File: src/rtl/op_pkg.sv
// rtl/op_pkg.sv - shared types and line-geometry helpers for the L1I fetch arbiter
package op_pkg;

  typedef enum logic [1:0] {
    IDLE = 2'd0,
    REQ  = 2'd1,
    WAIT = 2'd2,
    DROP = 2'd3
  } fetch_arb_state_e;

  localparam int unsigned DEF_CACHE_LINE_WIDTH = 64;
  localparam int unsigned DEF_LINE_OFF         = $clog2(DEF_CACHE_LINE_WIDTH);

  // Number of byte-offset bits inside a cache line of the given size.
  function automatic int unsigned line_off_bits(input int unsigned line_bytes);
    return $clog2(line_bytes);
  endfunction

endpackage

File: src/rtl/l1i_nlp_gen.sv
// rtl/l1i_nlp_gen.sv - next-line prefetch candidate register with demand dedupe
module l1i_nlp_gen #(
  parameter int unsigned PC_WIDTH         = 64,
  parameter int unsigned CACHE_LINE_WIDTH = 64
) (
  input  logic                clk_i,
  input  logic                rst_ni,
  input  logic                flush_i,
  input  logic                set_i,
  input  logic [PC_WIDTH-1:0] set_line_i,
  input  logic                issue_i,
  input  logic                accept_i,
  input  logic [PC_WIDTH-1:0] accept_line_i,
  output logic                pf_pending_o,
  output logic [PC_WIDTH-1:0] pf_addr_o
);
  import op_pkg::*;

  logic                pf_pending_q, pf_pending_d;
  logic [PC_WIDTH-1:0] pf_addr_q, pf_addr_d;

  // Flush wins; a new demand delivery replaces any older candidate; issue or a
  // matching demand consumes it. Set and accept never coincide (WAIT vs IDLE).
  always_comb begin
    pf_pending_d = pf_pending_q;
    pf_addr_d    = pf_addr_q;
    if (flush_i) begin
      pf_pending_d = 1'b0;
    end else if (set_i) begin
      pf_pending_d = 1'b1;
      pf_addr_d    = set_line_i + PC_WIDTH'(CACHE_LINE_WIDTH);
    end else if (issue_i || (accept_i && (accept_line_i == pf_addr_q))) begin
      pf_pending_d = 1'b0;
    end
  end

  // Candidate registers.
  always_ff @(posedge clk_i or negedge rst_ni) begin
    if (!rst_ni) begin
      pf_pending_q <= 1'b0;
      pf_addr_q    <= '0;
    end else begin
      pf_pending_q <= pf_pending_d;
      pf_addr_q    <= pf_addr_d;
    end
  end

  assign pf_pending_o = pf_pending_q;
  assign pf_addr_o    = pf_addr_q;

endmodule

File: src/rtl/l1i_fetch_arbiter.sv
// rtl/l1i_fetch_arbiter.sv - single-outstanding L1I request sequencer; L1I_NLP_EN adds next-line prefetch
module l1i_fetch_arbiter #(
  parameter int unsigned CACHE_LINE_WIDTH = 64,
  parameter int unsigned PC_WIDTH         = 64,
  parameter int unsigned DROP_CNT_WIDTH   = 16
) (
  input  logic                          clk_in,
  input  logic                          rst_N_in,
  input  logic                          bp_req_valid,
  input  logic [PC_WIDTH-1:0]           bp_req_addr,
  output logic                          bp_req_ready,
  input  logic                          flush_in,
  output logic                          l1i_req_valid,
  output logic [PC_WIDTH-1:0]           l1i_req_addr,
  input  logic                          l1i_ready,
  input  logic                          l1i_valid,
  input  logic [CACHE_LINE_WIDTH*8-1:0] l1i_cacheline,
  output logic                          resp_valid,
  output logic                          resp_demand,
  output logic [PC_WIDTH-1:0]           resp_addr,
  output logic [CACHE_LINE_WIDTH*8-1:0] resp_cacheline,
  output logic [DROP_CNT_WIDTH-1:0]     drop_count
);
  import op_pkg::*;

  localparam int unsigned LINE_OFF = line_off_bits(CACHE_LINE_WIDTH);
  localparam int unsigned LINE_W   = CACHE_LINE_WIDTH * 8;
  localparam logic [PC_WIDTH-1:0] LINE_MASK = {{(PC_WIDTH-LINE_OFF){1'b1}}, {LINE_OFF{1'b0}}};

  fetch_arb_state_e          state_q, state_d;
  logic [PC_WIDTH-1:0]       req_addr_q, req_addr_d;
  logic                      req_demand_q, req_demand_d;
  logic [DROP_CNT_WIDTH-1:0] drop_count_q, drop_count_d;
  logic                      resp_valid_q, resp_valid_d;
  logic                      resp_demand_q, resp_demand_d;
  logic [PC_WIDTH-1:0]       resp_addr_q, resp_addr_d;
  logic [LINE_W-1:0]         resp_cacheline_q, resp_cacheline_d;

  logic                resp_load;
  logic                drop_hit;
  logic                pf_pending;
  logic [PC_WIDTH-1:0] pf_addr;
  logic [PC_WIDTH-1:0] bp_line;

  assign bp_line = bp_req_addr & LINE_MASK;

  // Gated by reset so every output reads 0 while reset is held.
  assign bp_req_ready = rst_N_in & (state_q == IDLE) & ~flush_in;

  // Next-state logic: demand beats prefetch in IDLE; a flush after the request
  // handshake must still swallow the matching response, hence DROP.
  always_comb begin
    state_d      = state_q;
    req_addr_d   = req_addr_q;
    req_demand_d = req_demand_q;
    resp_load    = 1'b0;
    drop_hit     = 1'b0;
    case (state_q)
      IDLE: begin
        if (!flush_in) begin
          if (bp_req_valid) begin
            req_addr_d   = bp_line;
            req_demand_d = 1'b1;
            state_d      = REQ;
          end else if (pf_pending) begin
            req_addr_d   = pf_addr;
            req_demand_d = 1'b0;
            state_d      = REQ;
          end
        end
      end
      REQ: begin
        if (l1i_ready) begin
          state_d = flush_in ? DROP : WAIT;
        end else if (flush_in) begin
          state_d = IDLE;
        end
      end
      WAIT: begin
        if (l1i_valid) begin
          state_d = IDLE;
          if (flush_in) begin
            drop_hit = 1'b1;
          end else begin
            resp_load = 1'b1;
          end
        end else if (flush_in) begin
          state_d = DROP;
        end
      end
      DROP: begin
        if (l1i_valid) begin
          state_d  = IDLE;
          drop_hit = 1'b1;
        end
      end
      default: state_d = IDLE;
    endcase
  end

  // Response capture and saturating stale-drop counter.
  always_comb begin
    resp_valid_d     = resp_load;
    resp_demand_d    = resp_load ? req_demand_q : resp_demand_q;
    resp_addr_d      = resp_load ? req_addr_q : resp_addr_q;
    resp_cacheline_d = resp_load ? l1i_cacheline : resp_cacheline_q;
    drop_count_d     = drop_count_q;
    if (drop_hit && (drop_count_q != {DROP_CNT_WIDTH{1'b1}})) begin
      drop_count_d = drop_count_q + DROP_CNT_WIDTH'(1);
    end
  end

  // State and datapath registers.
  always_ff @(posedge clk_in or negedge rst_N_in) begin
    if (!rst_N_in) begin
      state_q          <= IDLE;
      req_addr_q       <= '0;
      req_demand_q     <= 1'b0;
      drop_count_q     <= '0;
      resp_valid_q     <= 1'b0;
      resp_demand_q    <= 1'b0;
      resp_addr_q      <= '0;
      resp_cacheline_q <= '0;
    end else begin
      state_q          <= state_d;
      req_addr_q       <= req_addr_d;
      req_demand_q     <= req_demand_d;
      drop_count_q     <= drop_count_d;
      resp_valid_q     <= resp_valid_d;
      resp_demand_q    <= resp_demand_d;
      resp_addr_q      <= resp_addr_d;
      resp_cacheline_q <= resp_cacheline_d;
    end
  end

`ifdef L1I_NLP_EN
  logic pf_set;
  logic pf_issue;
  logic pf_accept;

  assign pf_set    = resp_load & req_demand_q;
  assign pf_issue  = (state_q == IDLE) & ~flush_in & ~bp_req_valid;
  assign pf_accept = bp_req_valid & bp_req_ready;

  l1i_nlp_gen #(
    .PC_WIDTH         (PC_WIDTH),
    .CACHE_LINE_WIDTH (CACHE_LINE_WIDTH)
  ) u_nlp (
    .clk_i         (clk_in),
    .rst_ni        (rst_N_in),
    .flush_i       (flush_in),
    .set_i         (pf_set),
    .set_line_i    (req_addr_q),
    .issue_i       (pf_issue),
    .accept_i      (pf_accept),
    .accept_line_i (bp_line),
    .pf_pending_o  (pf_pending),
    .pf_addr_o     (pf_addr)
  );
`else
  assign pf_pending = 1'b0;
  assign pf_addr    = '0;
`endif

  assign l1i_req_valid  = (state_q == REQ);
  assign l1i_req_addr   = req_addr_q;
  assign resp_valid     = resp_valid_q;
  assign resp_demand    = resp_demand_q;
  assign resp_addr      = resp_addr_q;
  assign resp_cacheline = resp_cacheline_q;
  assign drop_count     = drop_count_q;

endmodule

File: config.mk
export PLATFORM = asap7
export DESIGN_NAME = l1i_fetch_arbiter
export DESIGN_NICKNAME = d
export VERILOG_FILES = /design/src/rtl/op_pkg.sv /design/src/rtl/l1i_nlp_gen.sv /design/src/rtl/l1i_fetch_arbiter.sv
export SDC_FILE = /design/constraint.sdc
export NUM_CORES = 1
export LEC_CHECK = 0
export BUFFER_PORTS_ARGS = -buffer_cell BUFx4_ASAP7_75t_R
export CORE_AREA = 1 1 42.1 42.3
export CORNER = BC
export CTS_BUF_LIST = BUFx8_ASAP7_75t_R
export DETAILED_ROUTE_END_ITERATION = 8
export DIE_AREA = 0 0 43.1 43.3
export GPL_ROUTABILITY_DRIVEN = 0
export PLACE_DENSITY_LB_ADDON = 0.3
export REMOVE_ABC_BUFFERS = 1
export SYNTH_ARGS = -nofsm -noshare
export SYNTH_HDL_FRONTEND = slang
export SYNTH_SLANG_ARGS = --single-unit
File: constraint.sdc
# times in ps, capacitances in fF
create_clock -name clk_in -period 243 [get_ports clk_in]
set_clock_uncertainty 15 [all_clocks]
set_input_delay 48.6 -clock clk_in [delete_from_list [all_inputs] [get_ports clk_in]]
set_output_delay 48.6 -clock clk_in [all_outputs]
set_load 1 [all_outputs]
==> results of run 1 <==
==> power by group through the flow <==
stage	sequential (uW)	combinational, uW	clock [uW]
after floorplan	7340	4770	0
after CTS	7340	9360	3570
after detailed placement	7420	8690	0
after global routing	7420	9920	3720
after global placement	7410	8690	0
final	7340	9470	3530
==> layout by cell type (no fill, tap or decap), types with 3 or more instances in the layout <==
| cell type | Yosys | routed |
|---|---|---|
| BUFx2_ASAP7_75t_R | 136 | 1375 |
| BUFx4_ASAP7_75t_R | 0 | 1219 |
| INVx1_ASAP7_75t_R | 650 | 670 |
| DFFASRHQNx1_ASAP7_75t_R | 649 | 649 |
| TIEHIx1_ASAP7_75t_R | 1 | 649 |
| AO21x1_ASAP7_75t_R | 571 | 571 |
| AND2x2_ASAP7_75t_R | 515 | 492 |
| BUFx8_ASAP7_75t_R | 0 | 104 |
| BUFx3_ASAP7_75t_R | 16 | 80 |
| BUFx6f_ASAP7_75t_R | 1 | 64 |
| NAND2x1_ASAP7_75t_R | 63 | 63 |
| OA21x2_ASAP7_75t_R | 61 | 61 |
| NOR2x1_ASAP7_75t_R | 60 | 60 |
| AND2x4_ASAP7_75t_R | 0 | 23 |
| TIELOx1_ASAP7_75t_R | 1 | 12 |
| BUFx12f_ASAP7_75t_R | 0 | 11 |
| INVx2_ASAP7_75t_R | 0 | 9 |
| OR4x1_ASAP7_75t_R | 8 | 8 |
| XNOR2x2_ASAP7_75t_R | 5 | 5 |
| INVx3_ASAP7_75t_R | 1 | 5 |
| OR3x1_ASAP7_75t_R | 5 | 4 |
| XNOR2x1_ASAP7_75t_R | 4 | 4 |
| BUFx4f_ASAP7_75t_R | 0 | 4 |
| OAI21x1_ASAP7_75t_R | 3 | 3 |
| OR2x2_ASAP7_75t_R | 3 | 3 |
| INVx4_ASAP7_75t_R | 1 | 3 |
==> path summary, 6_finish.rpt <==
check                              startpoint                   to  slack, ps  cells past startpoint
hold reg to reg                 drop_count[3]        drop_count[3]         31                      1
setup / recovery                   state_q[0]  resp_cacheline[265]         -8                     10
hold / removal             l1i_cacheline[281]  resp_cacheline[281]          9                      5
max in group asynchronous            rst_N_in  resp_cacheline[168]         90                      5
setup reg to reg                   state_q[0]  resp_cacheline[265]         -8                     10
min in group asynchronous            rst_N_in  resp_cacheline[233]         11                      3
==> state kept, by name (all words and copies together) (netlist names) <==
signal,cells
l1i_req_addr,58
state_q,2
resp_demand,1
resp_addr,58
drop_count,16
resp_valid,1
resp_cacheline,512
req_demand_q,1
==> timing repair <==
item / 4_1_cts / 5_1_grt
pin swaps: 1 / 9
endpoints found under the hold margin: 787 / 180
hold buffers: 1036 / 339
setup endpoints to repair: 12 / 223
gates resized for setup: 9 / 53
setup buffers: 13 / 6
==> stage by stage <==
stage | setup TNS, ps | cell area (um^2)
after CTS | -17.8 | 670
final | -30.4 | 699
after global placement | -1058 | 573
after global routing | -1471 | 699
after detailed placement | -1395 | 573
after floorplan | -1530340 | 421
==> per-layer routing <==
layer | global-route usage, % | up-vias | part of all wire (%)
M3 | 16.4 | 2793 | 44
M5 | 4.24 | 4 | 7.6
M6 | 0 | 0 | 0.021
M7 | 0 | - | 0
M1 | - | 14300 | -
M4 | 5.73 | 843 | 15
M2 | 18.4 | 20400 | 33
==> logic make-up after synthesis <==
family                    Yosys count
other                               2
and+or+nand+nor                   664
AOI/OAI and AO/OA                 639
buffers and inverters             805
DFF                               649
xor gates and xnor gates           10
==> layout make-up <==
type / instances / area share, %
well taps: 381 / 1.59
flip-flops and latches: 649 / 35.2
clock inverters: 39 / 0.315
inverters: 652 / 4.12
repair buffers: 2756 / 35.1
tie cells: 661 / 4.14
multi-input cells: 1313 / 17.0
clock buffers: 104 / 2.60
==> worst max-delay path, delay by kind of cell (launching register included) <==
kind            cells  cell delay (ps)
flops               1               43
buf+inv             6               85
compound gates      1               11
simple gates        3               67
==> impl_summary.txt, run 1 <==
----------------------------------------------------
[Critical path]
  Arrival time of data at the critical path endpoint ... approximately 300 ps
  Worst-path fanout max ... 28
  Capturing element type of the critical path ... flip-flop
  Sort of element at the start of the critical path ... flip-flop
  Critical path's largest stage delay ... around 43 ps
  Worst Path Class, Setup ... reg -> reg
  Data required time of the critical path ... 290 ps
  Standard cell with the maximum stage delay on the critical path ... DFFASRHQNx1_ASAP7_75t_R
  Most frequent CP cell ... BUFx3_ASAP7_75t_R
  Worst path cell trace ... BUFx3, NAND2x1, OR3x4, INVx11, BUFx3, BUFx6f, BUFx10, AND2x4, BUFx2, AO21x1

[Timing]
  Transition time at the pin with the least slew margin ... 146 ps
  Final worst hold slack ... 8.85 ps
  Final hold violations ... 0
  Post-route minimum period ... approximately 250 ps
  Max-slew violation count ... 0
  Worst-case setup margin in the final layout ... -8.15 ps
  FMAX ... between 3 and 4 GHz
  Headroom to the max-slew limit ... between 50% and 60%
  Final worst-path cycle share ... 103%
  Total setup violations reported at the end of the flow ... 20
  Setup repair after global routing missed its margin ... yes

[Yosys]
  Leading cell types by total area after synthesis ... DFFASRHQNx1_ASAP7_75t_R (61%), AO21x1_ASAP7_75t_R (12%), AND2x2_ASAP7_75t_R (11%)
  Netlist area before placement ... approximately 400 um^2
  Most instantiated library cell after synthesis ... INVx1_ASAP7_75t_R
  Cell count after synthesis ... approximately 2.8k
  Avg Cell Area, Syn ... 0.146 um^2
  Post-synthesis sequential area ratio ... 61.0%
  Yosys top cell by area ... DFFASRHQNx1_ASAP7_75t_R
  FFs w/ async S/R, synth ... 100%
  Top_reg_cell synth ... DFFASRHQNx1_ASAP7_75t_R
  Fraction of the mapped netlist area in adder cells ... 0%
  Synth Warn # ... 1
  Total of flip-flops plus latches after synthesis ... between 600 and 700
  Synthesized-area fraction occupied by ao, oa, aoi and oai cells ... 14.2%
  Post-synthesis simple-gate area fraction ... approximately 15%
  Synth unique cells ... 30
  Fraction of synthesized cell area in xor and xnor cells ... less than 1%
  Ranking of synthesized cells by instance count ... INVx1_ASAP7_75t_R (650), DFFASRHQNx1_ASAP7_75t_R (649), AO21x1_ASAP7_75t_R (571)
  Main combinational cell family by area after synthesis ... simple AND/OR/NAND/NOR gates
  Area fraction of the dominant cell type after synthesis ... 61.0%

[CTS]
  Total clock buffers created by CTS ... between 80 and 90
  Clock latency at the later pin of the worst-skew pair ... a little under 80 ps
  Longest Clk Path Bufs ... 3
  Clock transition at path regs ... approximately 12 ps
  H-tree levels ... 3
  Number of clock sinks ... 649
  TritonCTS clock tree ... built
  Buffer type at the clock tree root ... BUFx8_ASAP7_75t_R

[Route]
  Post-DRT Antenna Nets ... 0
  Routed M2 length ... just under 5 mm
  Routed length on M3 ... around 6.4 mm
  First-pass detailed-route iteration total ... 4
  Drt via density ... 5.84
  Count of vias placed by the detailed router ... roughly 38k
  M4 Routed Length ... 2.22 mm
  Final routed wire length divided by cell count ... 2.23 um
  DRC marker count from the first detailed-route iteration ... around 640
  DRC ... 0
  WL final ... 14.6 mm

[Cells and area]
  Area added between synthesis and finish ... 73.2%
  Total area of multi-input combinational cells ... 119 um^2
  Total Nets Final ... 6697
  Flip-flop and latch area ... 246 um^2
  Layout filler cell count ... between 8k and 9k
  Share of post-route cells with drive strength above 1 ... approximately 56%
  Number of antenna diodes ... 0
  Non-filler cells, final ... roughly 6.6k
  Final core utilization ... a little over 40%

[Place]
  Place WS ... -10.9 ps
  Input/output buffers ... ~1.2k
  Number of placed instances, taps included ... 5020
  Placed wire-length estimate after detailed placement ... roughly 11 mm

[Power]
  Sequential share of power ... a little over a third
  Design internal power ... between 10000 and 15000 uW
  Power density over cell area ... between 20000 and 30000 nW/um^2
  Leak pwr ... 0.374 uW
  Share of total power consumed by net switching ... a little under 30%
  Final Total Pwr ... ~20000 uW
  Portion of total power attributed to combinational logic ... 46.6%
  Worst VDD drop ... 0.00796 V
  Switching power ... 6060 uW
  Clock share of power ... roughly 17%

[Run status]
  Violated checks ... negative setup slack
  Run status ... complete, but fails checks

[Floorplan]
  Std-Cell Rows ... about 150
  Die Span Y ... approximately 43 um
  Die Outline Area ... ~1900 um^2
  Chip Width ... 43.1 um
  IO Pins ... between 1k and 1.5k
  Effective utilization at floorplan ... a little under a quarter
  Placeable core region ... between 1500 and 2000 um^2

[Global route]
  Overall overflow remaining after global route ... 0
  Number of global-route vias before repair ... approximately 35k
  Wire length of the first global-routing pass ... approximately 20 mm
  Maximum number of pins on one net before global-route repair ... 65
  GRT Overall Usage ... 8.98%

[Job]
  Maximum capacitance violations ... 0

[Min path]
  Class of the tightest hold or removal check ... in -> reg

----------------------------------------------------
No activity file was read; power rests on OpenSTA's default activity.
==> run 2, diff against run 1 <==
--- a/config.mk
+++ b/config.mk
@@ -13,6 +13,7 @@
 export DIE_AREA = 0 0 43.1 43.3
 export GPL_ROUTABILITY_DRIVEN = 0
 export PLACE_DENSITY_LB_ADDON = 0.3
+export RECOVER_POWER = 50
 export REMOVE_ABC_BUFFERS = 1
 export SYNTH_ARGS = -nofsm -noshare
 export SYNTH_HDL_FRONTEND = slang
==> run 2 against run 1 <==
Net effect:
- the flow still finishes with violations (negative setup slack)
- global-route usage did not move
- total power barely moved
- maximum frequency barely moved
- clock-buffer cell count unchanged
- sequential power about the same
- clock power about the same
- critical endpoint unchanged
==> impl_summary.txt, run 2 (synthesis gave the netlist of run 1 again) <==
----------------------------------------------------
[Run status]
  Run status ... complete, but fails checks (unchanged)
  Violated checks ... negative setup slack (unchanged)

[Timing]
  Final hold violations ... 0 (unchanged)
  Post-route minimum period ... 251 ps (about the same)
  Worst-case setup margin in the final layout ... -8.10 ps (was -8.15 ps)
  Transition time at the pin with the least slew margin ... 220 ps (was 146 ps)
  Max-slew violation count ... 0 (unchanged)
  Final worst-path cycle share ... 103% (about the same)
  Total setup violations reported at the end of the flow ... 18 (was 20)
  Setup repair after global routing missed its margin ... yes (unchanged)
  FMAX ... 3.98 GHz (about the same)
  Headroom to the max-slew limit ... 31.3% (was 54.5%)

[Cells and area]
  Number of antenna diodes ... 0 (unchanged)
  Share of post-route cells with drive strength above 1 ... 56.2% (unchanged)
  Max FFs per register ... 512 (unchanged)
  Most common cell after layout, fill and taps aside ... BUFx2_ASAP7_75t_R (unchanged)
  Area added between synthesis and finish ... 73.0% (was 73.2%)
  Total Nets Final ... 6697 (unchanged)
  Top library cells by usage in the layout, fill and taps aside ... BUFx2_ASAP7_75t_R (1400), BUFx4_ASAP7_75t_R (1219), INVx1_ASAP7_75t_R (670) (was BUFx2_ASAP7_75t_R (1375), BUFx4_ASAP7_75t_R (1219), INVx1_ASAP7_75t_R (670))
  Final Instance Area ... 698 um^2 (was 699 um^2)
  Final core utilization ... 41.4% (was 41.5%)

[Route]
  Post-DRT Antenna Nets ... 0 (unchanged)
  DRC marker count from the first detailed-route iteration ... 648 (was 642)
  Count of vias placed by the detailed router ... 38.3k (about the same)
  M4 Routed Length ... 2.22 mm (about the same)
  Final routed wire length divided by cell count ... 2.23 um (about the same)
  WL final ... 14.6 mm (about the same)
  Routed M2 length ... 4.88 mm (about the same)
  Routed length on M3 ... 6.41 mm (about the same)
  DRC ... 0 (unchanged)
  Top sig layer ... M6 (unchanged)
  First-pass detailed-route iteration total ... 4 (unchanged)
  Drt via density ... 5.84 (about the same)

[Global route]
  Maximum number of pins on one net before global-route repair ... 65 (unchanged)
  Wire length of the first global-routing pass ... 20.5 mm (unchanged)
  Number of global-route vias before repair ... 34.5k (unchanged)
  Overall overflow remaining after global route ... 0 (unchanged)
  GRT Overall Usage ... 8.98% (unchanged)

[Critical path]
  Worst-path fanout max ... 28 (unchanged)
  Data required time of the critical path ... 289 ps (was 290 ps)
  Capturing element type of the critical path ... flip-flop (unchanged)
  Sort of element at the start of the critical path ... flip-flop (unchanged)
  Arrival time of data at the critical path endpoint ... 298 ps (about the same)
  Worst Path Class, Setup ... reg -> reg (unchanged)

[Job]
  Maximum capacitance violations ... 0 (unchanged)

[Power]
  Share of total power consumed by net switching ... 29.8% (about the same)
  Clock share of power ... 17.3% (about the same)
  Design internal power ... 14300 uW (about the same)
  Leak pwr ... 0.373 uW (was 0.374 uW)
  Sequential share of power ... 36.1% (about the same)
  Portion of total power attributed to combinational logic ... 46.5% (was 46.6%)
  Power density over cell area ... 29100 nW/um^2 (about the same)
  Worst VDD drop ... 0.00795 V (was 0.00796 V)
  Switching power ... 6060 uW (about the same)

[CTS]
  H-tree levels ... 3 (unchanged)
  Clock latency at the later pin of the worst-skew pair ... 78 ps (about the same)
  Total clock buffers created by CTS ... 82 (unchanged)
  Longest Clk Path Bufs ... 3 (unchanged)
  Clock transition at path regs ... 11 ps (was 12 ps)
  TritonCTS clock tree ... built (unchanged)
  Buffer type at the clock tree root ... BUFx8_ASAP7_75t_R (unchanged)
  Number of clock sinks ... 649 (unchanged)

[Floorplan]
  Die Span Y ... 43.3 um (unchanged)
  Chip Width ... 43.1 um (unchanged)
  Placeable core region ... 1680 um^2 (unchanged)
  IO Pins ... 1242 (unchanged)
  Effective utilization at floorplan ... 24.0% (unchanged)
  Die Outline Area ... 1870 um^2 (unchanged)
  Std-Cell Rows ... 152 (unchanged)

[Place]
  Place WS ... -10.9 ps (unchanged)
  Post-Place Cell Area ... 573 um^2 (unchanged)
  Placed wire-length estimate after detailed placement ... 10.9 mm (unchanged)
  Input/output buffers ... 1223 (unchanged)

[Min path]
  Class of the tightest hold or removal check ... in -> async (was in -> reg)

----------------------------------------------------
[run 2: changes by cell type in the layout (fill, tap and decap cells not counted)]
| cell | change |
|---|---|
| BUFx2_ASAP7_75t_R | +25 |
| BUFx3_ASAP7_75t_R | -14 |
| BUFx6f_ASAP7_75t_R | -11 |
[run 2: cell type report]
cell class                 instances  area, um^2
tie                              661        28.9
clock buffer                     104        18.2
tap                              381        11.1
multi-input combinational       1313         119
clock inverter                    39        2.20
timing repair buffer            2756         244
inverter                         652        28.8
sequential                       649         246
fill                            8150         986
[run 2: stage by stage]
step | std cells | TNS, ps | total power, uW | hold WS [ps]
final | 6555 | -29.8 | 20300 | 7.66
after global routing | 6555 | -1466 | 21100 | 0.00691
after CTS | 6210 | -17.8 | 20300 | -25.2
after detailed placement | 5020 | -1395 | 16100 | 32.5
after global placement | 5020 | -1058 | 16100 | 32.6
after floorplan | 3275 | -1530340 | 12100 | 16.7
[run 2: metal layers]
metal  vias to the layer above  global-route usage, %
M7                           -                      0
M6                           0                      0
M5                           4                   4.24
M4                         854                   5.73
M3                        2732                   16.4
M2                       20400                   18.4
M1                       14300                      -
[run 2: worst paths after layout]
path	start	to	slack, ps	cells after the start
max	state_q[0]	resp_cacheline[265]	-8	10
min in group clk_in	l1i_cacheline[414]	resp_cacheline[414]	9	5
max reg2reg	state_q[0]	resp_cacheline[265]	-8	10
min reg2reg	drop_count[3]	drop_count[3]	31	1
min	rst_N_in	resp_cacheline[233]	8	3
max in group asynchronous	rst_N_in	resp_cacheline[111]	60	4
[run 2: repair_timing]
action,in CTS,in global routing
pin swaps,1,9
endpoints found under the hold margin,787,180
resized for setup,9,53
setup buffers,13,6
setup endpoints to repair,12,223
cloned,0,0
hold buffers,1036,339
[run 2: worst max-delay path, stage by stage, from the launching register on]
cell and delay, ps:
DFFASRHQNx1_ASAP7_75t_R 43, BUFx3_ASAP7_75t_R 16, NAND2x1_ASAP7_75t_R 7, OR3x4_ASAP7_75t_R 41, INVx11_ASAP7_75t_R 12, BUFx3_ASAP7_75t_R 17, BUFx6f_ASAP7_75t_R 12, BUFx10_ASAP7_75t_R 17
AND2x4_ASAP7_75t_R 19, BUFx2_ASAP7_75t_R 12, AO21x1_ASAP7_75t_R 11
[run 2: power by group through the flow]
| stage | Clock [uW] | Combinational, uW | Sequential (uW) |
|---|---|---|---|
| 2_1_floorplan | 0 | 4770 | 7340 |
| 3_3_place_gp | 0 | 8690 | 7410 |
| 3_5_place_dp | 0 | 8690 | 7420 |
| 4_1_cts | 3570 | 9360 | 7340 |
| 5_1_grt | 3720 | 9910 | 7430 |
| 6_report | 3530 | 9460 | 7340 |
